==> src/rtl/vdf_sq_loop_ctrl.sv <==
// rtl/vdf_sq_loop_ctrl.sv - VDF iteration controller that loops a value through an external modular squarer T times
module vdf_sq_loop_ctrl #(
    parameter  int WORD_BITS       = 8,
    parameter  int NUM_WORDS       = 4,
    parameter  int REDUN_WORD_BITS = 1,
    parameter  int ITER_BITS       = 32,
    localparam int I_WORD          = NUM_WORDS + 1,
    localparam int COEF_BITS       = WORD_BITS + REDUN_WORD_BITS
) (
    input  logic                          i_clk,
    input  logic                          i_rst,
    input  logic                          i_val,
    output logic                          o_rdy,
    input  logic [NUM_WORDS*WORD_BITS-1:0] i_dat,
    input  logic [ITER_BITS-1:0]          i_iter,
    output logic                          o_mul_val,
    output logic [I_WORD*COEF_BITS-1:0]   o_mul_dat,
    input  logic                          i_mul_val,
    input  logic [I_WORD*COEF_BITS-1:0]   i_mul_dat,
    output logic                          o_val,
    input  logic                          i_rdy,
    output logic [I_WORD*COEF_BITS-1:0]   o_dat,
    output logic                          o_busy,
    output logic [ITER_BITS-1:0]          o_iter_cnt,
    output logic                          o_err
);

    localparam int DAT_W = I_WORD * COEF_BITS;

    typedef enum logic [1:0] {
        S_IDLE  = 2'd0,
        S_ISSUE = 2'd1,
        S_WAIT  = 2'd2,
        S_DONE  = 2'd3
    } state_t;

    state_t               state_q, state_d;
    logic [DAT_W-1:0]     op_q, op_d;
    logic [DAT_W-1:0]     dat_q, dat_d;
    logic [ITER_BITS-1:0] iter_q, iter_d;
    logic [ITER_BITS-1:0] cnt_q, cnt_d;
    logic                 rdy_q, rdy_d;
    logic                 mul_val_q, mul_val_d;
    logic                 val_q, val_d;
    logic                 busy_q, busy_d;
    logic                 err_q, err_d;
    // Set when reset lands while a squaring is outstanding; swallows that one stale result.
    logic                 drain_q, drain_d;

    logic [DAT_W-1:0]     x_red;
    logic                 iter_rsvd;
    logic                 mul_hit;
    logic [ITER_BITS-1:0] cnt_inc;

    always_comb begin
        x_red = '0;
        for (int k = 0; k < NUM_WORDS; k++) begin
            x_red[k*COEF_BITS +: WORD_BITS] = i_dat[k*WORD_BITS +: WORD_BITS];
        end
    end

    assign iter_rsvd = &i_iter;
    assign mul_hit   = i_mul_val && !drain_q;
    assign cnt_inc   = cnt_q + ITER_BITS'(1);

    always_comb begin
        state_d   = state_q;
        op_d      = op_q;
        dat_d     = dat_q;
        iter_d    = iter_q;
        cnt_d     = cnt_q;
        rdy_d     = rdy_q;
        mul_val_d = 1'b0;
        val_d     = val_q;
        busy_d    = busy_q;
        err_d     = err_q;
        drain_d   = drain_q && !i_mul_val;

        if (i_val && iter_rsvd) begin
            err_d = 1'b1;
        end
        if (mul_hit && state_q != S_WAIT) begin
            err_d = 1'b1;
        end

        case (state_q)
            S_IDLE: begin
                if (i_val && rdy_q) begin
                    op_d   = x_red;
                    iter_d = iter_rsvd ? '0 : i_iter;
                    cnt_d  = '0;
                    rdy_d  = 1'b0;
                    busy_d = 1'b1;
                    if (iter_rsvd || i_iter == '0) begin
                        dat_d   = x_red;
                        val_d   = 1'b1;
                        state_d = S_DONE;
                    end else begin
                        mul_val_d = 1'b1;
                        state_d   = S_ISSUE;
                    end
                end
            end
            S_ISSUE: begin
                state_d = S_WAIT;
            end
            S_WAIT: begin
                if (mul_hit) begin
                    cnt_d = cnt_inc;
                    op_d  = i_mul_dat;
                    if (cnt_inc == iter_q) begin
                        dat_d   = i_mul_dat;
                        val_d   = 1'b1;
                        state_d = S_DONE;
                    end else begin
                        mul_val_d = 1'b1;
                        state_d   = S_ISSUE;
                    end
                end
            end
            S_DONE: begin
                if (i_rdy) begin
                    val_d   = 1'b0;
                    rdy_d   = 1'b1;
                    busy_d  = 1'b0;
                    state_d = S_IDLE;
                end
            end
            default: begin
                state_d = S_IDLE;
            end
        endcase
    end

    always_ff @(posedge i_clk) begin
        if (i_rst) begin
            state_q   <= S_IDLE;
            op_q      <= '0;
            dat_q     <= '0;
            iter_q    <= '0;
            cnt_q     <= '0;
            rdy_q     <= 1'b1;
            mul_val_q <= 1'b0;
            val_q     <= 1'b0;
            busy_q    <= 1'b0;
            err_q     <= 1'b0;
            drain_q   <= (state_q == S_ISSUE) || (state_q == S_WAIT);
        end else begin
            state_q   <= state_d;
            op_q      <= op_d;
            dat_q     <= dat_d;
            iter_q    <= iter_d;
            cnt_q     <= cnt_d;
            rdy_q     <= rdy_d;
            mul_val_q <= mul_val_d;
            val_q     <= val_d;
            busy_q    <= busy_d;
            err_q     <= err_d;
            drain_q   <= drain_d;
        end
    end

    assign o_rdy      = rdy_q;
    assign o_mul_val  = mul_val_q;
    assign o_mul_dat  = op_q;
    assign o_val      = val_q;
    assign o_dat      = dat_q;
    assign o_busy     = busy_q;
    assign o_iter_cnt = cnt_q;
    assign o_err      = err_q;

endmodule

==> config.mk <==
export PLATFORM = asap7
export DESIGN_NAME = vdf_sq_loop_ctrl
export DESIGN_NICKNAME = d
export VERILOG_FILES = /design/src/rtl/vdf_sq_loop_ctrl.sv
export SDC_FILE = /design/constraint.sdc
export NUM_CORES = 1
export LEC_CHECK = 0
export BUFFER_PORTS_ARGS = -buffer_cell BUFx4_ASAP7_75t_R
export CAP_MARGIN = 20
export CORE_ASPECT_RATIO = 0.75
export CORE_MARGIN = 1
export CORE_UTILIZATION = 55
export CORNER = TC
export DETAILED_ROUTE_END_ITERATION = 10
export GPL_TIMING_DRIVEN = 0
export HOLD_SLACK_MARGIN = 15.0
export PLACE_DENSITY = 0.85
export SLEW_MARGIN = 0
export SYNTH_ARGS = -nofsm -noshare
export SYNTH_HDL_FRONTEND = slang
export SYNTH_SLANG_ARGS = --single-unit
==> constraint.sdc <==
# times in ps, capacitances in fF
create_clock -name i_clk -period 540 [get_ports i_clk]
set_clock_uncertainty 5 [all_clocks]
set_input_delay 54 -clock i_clk [delete_from_list [all_inputs] [get_ports i_clk]]
set_output_delay 54 -clock i_clk [all_outputs]
set_load 1 [all_outputs]
==> results of run 1 <==
==> worst max path at each step <==
stage	endpoint	cells after the start
4_1_cts	o_dat[39]	11
5_1_grt	o_dat[38]	11
6_report	o_dat[40]	11
2_1_floorplan	o_dat[38]	11
3_5_place_dp	o_dat[40]	11
3_3_place_gp	o_dat[41]	11
==> layout make-up <==
type | instances | area share, %
Multi-Input combinational cell | 685 | 43.1
Sequential cell | 162 | 28.0
Timing Repair Buffer | 262 | 15.4
Inverter | 177 | 4.58
Buffer | 86 | 4.06
Clock buffer | 18 | 2.06
Tap cell | 98 | 1.69
Clock inverter | 14 | 1.15
==> layout by cell type, fill, tap and decap left out, types with 9 or more instances in the layout <==
cell | Yosys | routed
BUFx4 | 0 | 240
INVx1 | 177 | 177
DFFHQNx1 | 162 | 160
OR3x1 | 99 | 99
BUFx2 | 75 | 98
NOR2x1 | 93 | 93
AO21x1 | 78 | 78
AND3x1 | 60 | 60
OA21x2 | 51 | 51
OA211x2 | 41 | 41
AND2x2 | 38 | 38
XNOR2x2 | 32 | 32
AOI221x1 | 30 | 30
OR4x1 | 20 | 20
AND5x1 | 19 | 19
NAND2x1 | 18 | 18
BUFx10 | 0 | 16
OR2x2 | 15 | 15
OR5x1 | 11 | 11
AOI21x1 | 11 | 11
AO32x1 | 10 | 10
AND4x1 | 9 | 9
==> through the flow <==
stage / util (%) / area [um^2] / power, W / setup slack, ps
6_report: 70.9 / 169 / 0.00104 / 7.14
5_1_grt: 70.9 / 169 / 0.00107 / 0.195
4_1_cts: 70.7 / 169 / 0.00104 / 15.6
3_5_place_dp: 67.9 / 162 / 0.000742 / 15.3
3_3_place_gp: 67.9 / 162 / 0.000739 / 18.1
2_1_floorplan: - / 135 / 0.000645 / 57.2
==> state kept, by name (all words and copies together), names as in the netlist, 2 cells and up <==
name / cells
o_dat: 45
o_iter_cnt: 32
iter_q: 32
o_mul_dat: 45
state_q: 2
==> timing repair <==
action,4_1_cts,5_1_grt
resized for setup,0,2
setup endpoints to repair,0,3
hold buffers,18,5
hold endpoints to repair,16,5
==> worst max-delay path, cell delays in order (launching register included) <==
cell and delay (ps):
DFFHQNx2 74, OR5x1 60, OR2x2 29, BUFx2 33
OR3x1 49, XNOR2x2 36, AND5x1 41, AND4x1 47
AO31x2 46, BUFx6f 29, AND5x1 43, AO21x2 18
==> layer usage <==
metal	wire length [um]	vias up	part of all wire (%)
M1	-	4346	-
M2	1350	6062	37
M3	1540	1053	42
M4	550	203	15
M5	183	2	5.0
M6	0	0	0
M7	0	-	0
==> kinds of logic after synthesis <==
group / count (synthesis) / share of synthesized area (%)
AO/OA/AOI/OAI: 250 / 21.9
XOR/XNOR: 41 / 4.89
buffers and inverters: 263 / 10.8
flip-flops: 162 / 35.1
AND/OR/NAND/NOR: 394 / 27.3
==> where the power goes <==
part           internal [W]  total [W]  switching (W)
registers          0.000407   0.000424      0.0000163
logic              0.000162   0.000312       0.000150
clock network      0.000150   0.000309       0.000159
total              0.000719    0.00104       0.000325
==> results by group, run 1 <==
Clocking
  • Setup Fix Bufs, Post-CTS: 0
  • Total CTS buffers: 17
  • Max Root-Sink Buffers: 2
  • Clk slew on worst S/H paths: 19 ps
  • Root Driver: BUFx4
  • Clock sinks: 162
  • Worst skew pair latency: 87 ps
  • CTS tree: built
  • H-tree depth: 4

Setup path
  • Setup slack, reg-to-reg: 7 ps
  • CP max FO: 10
  • FF-to-FF End: o_dat[40]
  • Worst R2R Path Depth: 11
  • Setup Crit Path Kind: reg -> reg
  • Setup crit end kind: flop
  • CP startpoint: o_iter_cnt[2]
  • Critical path launch point type: flop
  • Worst reg2reg startpoint: o_iter_cnt[2]
  • CP required: 609 ps
  • WP data arrival: 602 ps

Synth
  • Synth Register Bits: 162
  • Synth unique cells: 38
  • Post-Synthesis Cells: 1110
  • Sequential-to-total area share from yosys stat: 35.1%
  • Synthesized area per cell: 0.121 um^2
  • Top post-synthesis cells by count: INVx1, DFFHQNx1, OR3x1
  • Synthesized cell area: 135 um^2
  • Top cell type's share of synthesized area: 35.1%
  • Fraction of registers with async set/reset: 0%
  • Area leader, netlist: DFFHQNx1
  • Ranking of synthesized cells by area: DFFHQNx1, OR3x1, NOR2x1
  • Top FF cell, synth: DFFHQNx1
  • Synthesized net count: 1224
  • Most frequent cell after synthesis: INVx1
  • Syn. warnings: 1

Route
  • # DRC: 0
  • Via density: 7.77
  • Final WL: 3630 um
  • Wire length per cell: 2.41 um
  • Vias: 11666
  • Antenna-violating nets left: 0
  • DR pass1 iterations: 5
  • Initial drt markers: 230

Floorplanning
  • Io pins: 241
  • Die area: 312 um^2
  • Count of standard-cell rows: 49
  • Die Wd: 20.1 um
  • Die Ht: 15.6 um
  • Starting Density: 56.5%
  • Core Region: 239 um^2

Timing
  • Post-route setup TNS: 0 ps
  • Worst-margin pin slew: 84.5 ps
  • RSZ-0062 raised after global routing: no
  • Final hold slack: 16.6 ps
  • Post-layout min period: 533 ps
  • Slew Viols, Final: 0
  • Final Hold Fails: 0
  • Max Clk Rate: 1880 MHz
  • Final period util: 98.7%
  • Worst slew margin: 73.6%
  • Final setup fails: 0

Global route
  • GR Util M3: 24.3%
  • First-pass GRT wire length: 5500 um
  • Vias in the first global route: 10469
  • Global-route usage over all layers: 13.8%
  • M2 usage: 34.3%
  • GR peak layer: M2
  • Largest net degree at the start of global routing: 17
  • M4 Track Usage GR: 4.93%
  • Overflow after GRT: 0

Cells and area
  • Sequential cell area: 47.3 um^2
  • Fill cells: 1245
  • Area grow syn2layout: 25.5%
  • Area of the multi-input gates: 72.9 um^2
  • Fin cells: 1502
  • Nets@finish: 1505
  • Ratio of cells with drive above 1 in the final layout: 41.5%
  • Diode count: 0

Pwr
  • Pwr dens: 6180 nW/um^2
  • Leakage: 170 nW
  • Worst ir drop on vdd: 2.54 mV

Place
  • Final GP Congestion: 0.599
  • Cells after DPL: 1447
  • DP HPWL: 2870 um
  • Port buffer count: 239

Min path
  • Hold Path Sink: iter_q[19]
  • Min-delay src: i_iter[19]
  • Hold crit path type: in -> reg
  • Hold Path Depth: 5

Run status
  • Outcome: complete, no violations

Flow run
  • Max-cap violations: 0
Power figures use the tool's default switching activity.
==> run 2, diff against run 1 <==
--- a/config.mk
+++ b/config.mk
@@ -9,12 +9,12 @@
 export CAP_MARGIN = 20
 export CORE_ASPECT_RATIO = 0.75
 export CORE_MARGIN = 1
-export CORE_UTILIZATION = 55
+export CORE_UTILIZATION = 45
 export CORNER = TC
 export DETAILED_ROUTE_END_ITERATION = 10
 export GPL_TIMING_DRIVEN = 0
 export HOLD_SLACK_MARGIN = 15.0
-export PLACE_DENSITY = 0.85
+export PLACE_DENSITY = 0.72
 export SLEW_MARGIN = 0
 export SYNTH_ARGS = -nofsm -noshare
 export SYNTH_HDL_FRONTEND = slang
==> run 2 against run 1 <==
- cell count is 1.4% higher
- design area is 1.3% higher
- sequential share of layout area down 0.34 points
- setup slack gained 3.2 ps
- global-route usage fell by 1.8 points
- clock power rose by 23%
- first-iteration DRC count up 54%
- sequential power barely moved
- combinational power about the same
- hold slack improved by 2.3 ps
- critical path depth is the same
- critical path type unchanged
- die area is 20% higher
==> results by group, run 2 (synthesis results as in run 1) <==
Pwr
  • Gate power share: 28.1% (-1.8 points)
  • Flop pwr share: 37.9% (-2.7 points)
  • Design internal power: 0.000814 W (+13%)
  • Psw: 0.000305 W (-6.4%)
  • Clock Power Share: 34.0% (+4.4 points)
  • Leakage: 173 nW (+2.1%)
  • Switching part of the total power: 27.2% (-3.9 points)
  • Pwr dens: 6540 nW/um^2 (+5.8%)
  • Worst ir drop on vdd: 2.47 mV (-2.7%)

Setup path
  • CP required: 606 ps (-3 ps)
  • CP max FO: 10 (unchanged)
  • WP data arrival: 596 ps (-6 ps)
  • Setup crit end kind: flop
  • Critical path launch point type: flop
  • Setup Crit Path Kind: reg -> reg

Timing
  • Final Hold Fails: 0 (unchanged)
  • Max Clk Rate: 1890 MHz (+0.61%)
  • RSZ-0062 raised after global routing: no
  • Slew Viols, Final: 0 (unchanged)
  • Worst-margin pin slew: 84.6 ps (+0.161 ps)
  • Final hold slack: 18.9 ps (+2.33 ps)
  • Post-layout min period: 530 ps (-3.23 ps)
  • Post-route setup TNS: 0 ps (unchanged)
  • Worst slew margin: 73.6% (about the same)
  • Final setup fails: 0 (unchanged)
  • Final period util: 98.1% (-0.60 points)

Place
  • Port buffer count: 239 (unchanged)
  • DP HPWL: 2980 um (+3.8%)
  • Final GP Congestion: 0.605 (+0.95%)

Clocking
  • Worst skew pair latency: 85 ps (-2 ps)
  • Clk slew on worst S/H paths: 16 ps (-2 ps)
  • Clock sinks: 162 (unchanged)
  • Total CTS buffers: 17 (unchanged)
  • CTS tree: built
  • H-tree depth: 4 (unchanged)
  • Root Driver: BUFx4
  • Max Root-Sink Buffers: 2 (unchanged)

Floorplanning
  • Die Ht: 17.0 um (+9.2%)
  • Core Region: 296 um^2 (+24%)
  • Die area: 373 um^2 (+20%)
  • Die Wd: 22.0 um (+9.5%)
  • Count of standard-cell rows: 55 (+12%)
  • Io pins: 241 (unchanged)
  • Starting Density: 45.5% (-11 points)

Route
  • Final WL: 3800 um (+4.7%)
  • Via density: 7.62 (-1.9%)
  • DR pass1 iterations: 4 (-1)
  • Antenna-violating nets left: 0 (unchanged)
  • # DRC: 0 (unchanged)
  • Initial drt markers: 355 (+54%)
  • Vias: 11610 (-0.48%)
  • Wire length per cell: 2.49 um (+3.3%)

Cells and area
  • Most common cell after layout, fill and taps aside: BUFx4
  • Area of the multi-input gates: 72.9 um^2 (about the same)
  • Area grow syn2layout: 27.1%
  • Most frequent cells in the layout: BUFx4, INVx1, DFFHQNx1
  • Finished Core Util: 57.9% (-13 points)
  • Fill cells: 1648 (+32%)
  • Ratio of cells with drive above 1 in the final layout: 42.1% (+0.58 points)
  • Nets@finish: 1515 (+0.66%)
  • Sequential cell area: 47.3 um^2 (about the same)
  • Diode count: 0 (unchanged)

Flow run
  • Max-cap violations: 0 (unchanged)

Global route
  • First-pass GRT wire length: 5530 um (+0.55%)
  • Largest net degree at the start of global routing: 17 (unchanged)
  • Vias in the first global route: 10245 (-2.1%)
  • Global-route usage over all layers: 12.0% (-1.8 points)
  • Overflow after GRT: 0 (unchanged)

Run status
  • Outcome: complete, no violations

Min path
  • Hold crit path type: in -> reg
-- run 2: cell count changes in the layout (fill, tap and decap cells not counted), sizes merged --
cell | previous run | this run
BUF | 366 | 387
CKINVDC | 2 | 0
INV | 189 | 179
-- run 2: final cells by class --
cell class / instances / area share [%]
Inverter: 177 / 4.52
Buffer: 86 / 4.01
Sequential cell: 162 / 27.6
Timing Repair Buffer: 272 / 15.7
Tap cell: 110 / 1.87
Clock buffer: 29 / 3.66
Multi-Input combinational cell: 685 / 42.6
Clock inverter: 2 / 0.0851
-- run 2: timing repair --
item / CTS / global route
gates resized for setup: 0 / 5
setup endpoints to repair: 0 / 26
endpoints found under the hold margin: 18 / 11
setup buffers: 0 / 2
hold buffers: 20 / 11
-- run 2: metal layers --
metal	vias to the layer above	GRT usage, %	wire length (um)
M2	6091	30.3	1550
M3	959	21.0	1590
M7	-	0	0
M6	0	0	1
M5	2	2.97	145
M1	4364	-	-
M4	194	4.94	508
-- run 2: through the flow --
| step | total power (W) | instances | worst slack, ps | cell area [um^2] |
|---|---|---|---|---|
| after floorplan | 0.000645 | 1110 | 57.2 | 135 |
| after global placement | 0.000743 | 1459 | 12.7 | 162 |
| after detailed placement | 0.000745 | 1459 | 12.1 | 162 |
| after CTS | 0.00112 | 1510 | 8.49 | 170 |
| after global routing | 0.00114 | 1523 | 1.70 | 171 |
| final | 0.00112 | 1523 | 10.4 | 171 |
-- run 2: worst max-delay path, cell delays in order, from the launching register on --
cell and delay [ps]:
DFFHQNx2 75, OR5x1 65, OR5x2 75, OR3x1 39, BUFx6f 24, OAI21x1 15
AO32x1 29, AND5x2 49, AO31x2 42, BUFx6f 29, AND5x1 43, AO21x2 18
-- run 2: path summary, 6_finish.rpt --
path	slack, ps	depth (start not counted)	start	end
worst max-delay path	10	11	o_iter_cnt[9]	o_dat[41]
worst max register to register	10	11	o_iter_cnt[9]	o_dat[41]
worst min register to register	56	1	o_dat[16]	o_dat[16]
worst min-delay path	19	5	i_iter[15]	iter_q[15]
-- run 2: power by group through the flow --
| stage | registers [W] | logic (W) | clock network [W] |
|---|---|---|---|
| after floorplan | 0.000434 | 0.000210 | 0 |
| after global placement | 0.000437 | 0.000307 | 0 |
| after detailed placement | 0.000437 | 0.000308 | 0 |
| after CTS | 0.000425 | 0.000312 | 0.000382 |
| after global routing | 0.000425 | 0.000327 | 0.000392 |
| final | 0.000425 | 0.000314 | 0.000380 |
==> run 3, diff against run 2 <==
--- a/config.mk
+++ b/config.mk
@@ -5,9 +5,10 @@
 export SDC_FILE = /design/constraint.sdc
 export NUM_CORES = 1
 export LEC_CHECK = 0
+export ABC_AREA = 1
 export BUFFER_PORTS_ARGS = -buffer_cell BUFx4_ASAP7_75t_R
 export CAP_MARGIN = 20
-export CORE_ASPECT_RATIO = 0.75
+export CORE_ASPECT_RATIO = 1.25
 export CORE_MARGIN = 1
 export CORE_UTILIZATION = 45
 export CORNER = TC
==> run 3 against run 2 <==
- power grew 3.4%
- sequential power is 3% higher
- synthesized cell count is 12% higher
- hold slack worse by 1.5 ps
- design area is 9.6% higher
- register-to-register slack improved by 9.5 ps
- cell count is 13% higher
- synthesized area up 9.7%
- critical path type unchanged
==> results by group, run 3 <==
Setup path
  • CP required: 615 ps (+9 ps)
  • WP data arrival: 595 ps (about the same)
  • Setup Crit Path Kind: reg -> reg
  • CP max FO: 10 (unchanged)
  • CP startpoint: o_iter_cnt[8]
  • Worst reg2reg startpoint: o_iter_cnt[8]
  • Worst R2R Path Depth: 17 (+6)
  • FF-to-FF End: o_dat[40]
  • Setup slack, reg-to-reg: 20 ps (+10 ps)
  • Setup crit end kind: flop
  • Crit path to: o_dat[40]
  • Critical path launch point type: flop

Cells and area
  • Most common cell after layout, fill and taps aside: BUFx4
  • Fin cells: 1714 (+13%)
  • Nets@finish: 1667 (+10%)
  • Ratio of cells with drive above 1 in the final layout: 43.9% (+1.8 points)
  • Area of the multi-input gates: 85.2 um^2 (+17%)
  • Diode count: 0 (unchanged)
  • Most frequent cells in the layout: BUFx4, INVx1, DFFHQNx1
  • Sequential cell area: 47.3 um^2 (about the same)
  • Area grow syn2layout: 27.0% (about the same)
  • Fill cells: 1744 (+5.8%)

Clocking
  • Clk slew on worst S/H paths: 18 ps (+2 ps)
  • Worst skew pair latency: 88 ps (+3 ps)
  • Total CTS buffers: 17 (unchanged)
  • CTS tree: built
  • Clock sinks: 162 (unchanged)
  • H-tree depth: 4 (unchanged)
  • Root Driver: BUFx4
  • Max Root-Sink Buffers: 2 (unchanged)

Route
  • Via density: 6.57 (-14%)
  • Wire length per cell: 2.14 um (-14%)
  • Antenna-violating nets left: 0 (unchanged)
  • Vias: 11257 (-3.0%)
  • # DRC: 0 (unchanged)
  • DR pass1 iterations: 4 (unchanged)
  • Initial drt markers: 153 (-57%)
  • Final WL: 3670 um (-3.3%)

Timing
  • Final period util: 96.3% (-1.8 points)
  • Max Clk Rate: 1920 MHz (+1.8%)
  • Final setup fails: 0 (unchanged)
  • Worst setup slack after layout: 19.9 ps (+9.55 ps)
  • Slew Viols, Final: 0 (unchanged)
  • Post-layout min period: 520 ps (-9.55 ps)
  • Worst slew margin: 73.0% (-0.59 points)
  • Worst-margin pin slew: 86.5 ps (+1.89 ps)
  • Final hold slack: 17.4 ps (-1.53 ps)
  • RSZ-0062 raised after global routing: no
  • Final Hold Fails: 0 (unchanged)
  • Post-route setup TNS: 0 ps (unchanged)

Place
  • Final GP Congestion: 0.580 (-4.1%)
  • Port buffer count: 239 (unchanged)
  • Dpl ws: -3.70 ps (-15.8 ps)
  • Cells after DPL: 1625 (+11%)
  • DP HPWL: 3040 um (+2.1%)

Floorplanning
  • Count of standard-cell rows: 74 (+35%)
  • Core Region: 323 um^2 (+9.0%)
  • Starting Density: 45.8% (+0.28 points)
  • Die Ht: 22.3 um (+31%)
  • Die Wd: 18.2 um (-17%)
  • Io pins: 241 (unchanged)
  • Die area: 405 um^2 (+8.6%)

Global route
  • Vias in the first global route: 11012 (+7.5%)
  • First-pass GRT wire length: 5630 um (+1.8%)
  • Overflow after GRT: 0 (unchanged)
  • Global-route usage over all layers: 11.0% (-0.98 points)
  • Largest net degree at the start of global routing: 18 (+1)

Synth
  • Synthesized net count: 1352 (+10%)
  • Ranking of synthesized cells by area: DFFHQNx1, NOR2x1, OA21x2
  • Synthesized cell area: 148 um^2 (+9.7%)
  • Synthesized area per cell: 0.119 um^2 (-1.6%)
  • Post-Synthesis Cells: 1238 (+12%)
  • Synth unique cells: 38 (unchanged)
  • Syn. warnings: 1 (unchanged)
  • Synth Register Bits: 162 (unchanged)
  • Sequential-to-total area share from yosys stat: 32.0% (-3.1 points)
  • Top FF cell, synth: DFFHQNx1
  • Top cell type's share of synthesized area: 32.0% (-3.1 points)
  • Fraction of registers with async set/reset: 0% (unchanged)
  • Most frequent cell after synthesis: INVx1
  • Top post-synthesis cells by count: INVx1, DFFHQNx1, NOR2x1
  • Area leader, netlist: DFFHQNx1

Flow run
  • Max-cap violations: 0 (unchanged)

Min path
  • Hold crit path type: in -> reg
  • Min-delay src: i_dat[16]

Run status
  • Outcome: complete, no violations

Pwr
  • Leakage: 180 nW (+3.7%)
  • Pwr dens: 6170 nW/um^2 (-5.7%)
  • Worst ir drop on vdd: 2.33 mV (-5.5%)
run 3: cell types whose count changed after synthesis, moves of 36 or more:
cell	before	now
OR3x1	99	3
NAND2x1	18	85
OAI21x1	8	74
NOR2x2	0	53
OA21x2	51	97
INVx1	177	218
AO21x1	78	39
AOI21x1	11	48
NOR2x1	93	129
run 3: cell families after synthesis:
group | synth area share (%)
flops | 32.0
simple gates | 28.8
buf+inv | 10.4
xor+xnor | 4.34
compound gates | 24.5
run 3: layout make-up:
type / count / share of cell area [%]
multi-input combinational: 786 / 45.4
sequential: 162 / 25.2
timing repair buffer: 296 / 15.3
inverter: 222 / 5.21
buffer: 68 / 2.99
tap: 148 / 2.30
clock buffer: 19 / 2.09
clock inverter: 13 / 1.51
run 3: how the worst min path moves through the flow:
stage,to,cells past startpoint
after detailed placement,o_val,1
final,o_dat[18],5
after floorplan,o_val,1
after global routing,o_dat[18],5
after global placement,o_val,1
after CTS,drain_q,4
run 3: report_power, final:
| group | switching (W) | total [W] | internal (W) |
|---|---|---|---|
| logic | 0.000194 | 0.000382 | 0.000187 |
| registers | 0.0000157 | 0.000438 | 0.000423 |
| clock network | 0.000167 | 0.000337 | 0.000170 |
run 3: layer usage:
metal  part of all wire, %  GRT usage (%)  vias to the layer above  wire [um]
M6                       0              0                        0          0
M3                      53           24.7                      600       1930
M5                     4.0           3.02                        0        145
M1                       -              -                     4594          -
M7                       0              0                        -          0
M4                      10           5.00                      131        384
M2                      33           20.6                     5932       1210
run 3: repair_timing:
item                                   in CTS  in global routing
gates resized for setup                     0                  3
endpoints found under the hold margin      62                  2
pin swaps                                   1                  2
setup endpoints to repair                  38                 38
setup buffers                               2                  3
hold buffers                               50                  2
run 3: stage by stage:
step / cell area, um^2 / power [W] / util [%]
final: 188 / 0.00116 / 58.2
after detailed placement: 176 / 0.000827 / 54.7
after global routing: 188 / 0.00119 / 58.2
after global placement: 176 / 0.000825 / 54.7
after floorplan: 148 / 0.000717 / -
after CTS: 187 / 0.00116 / 58.0
run 3: critical path, stage by stage, from the launching register on:
cell and delay (ps):
DFFHQNx1 74, NOR2x1 34, NAND2x1 35, NOR2x1 30, NAND2x2 31, INVx2 21
NAND2x1 23, NAND2x1 17, XOR2x2 36, NOR2x1 12, NAND2x1 17, NOR2x1 15
NAND3x1 20, AOI21x1 13, BUFx2 35, BUFx2 47, OAI21x1 27, NOR2x2 12
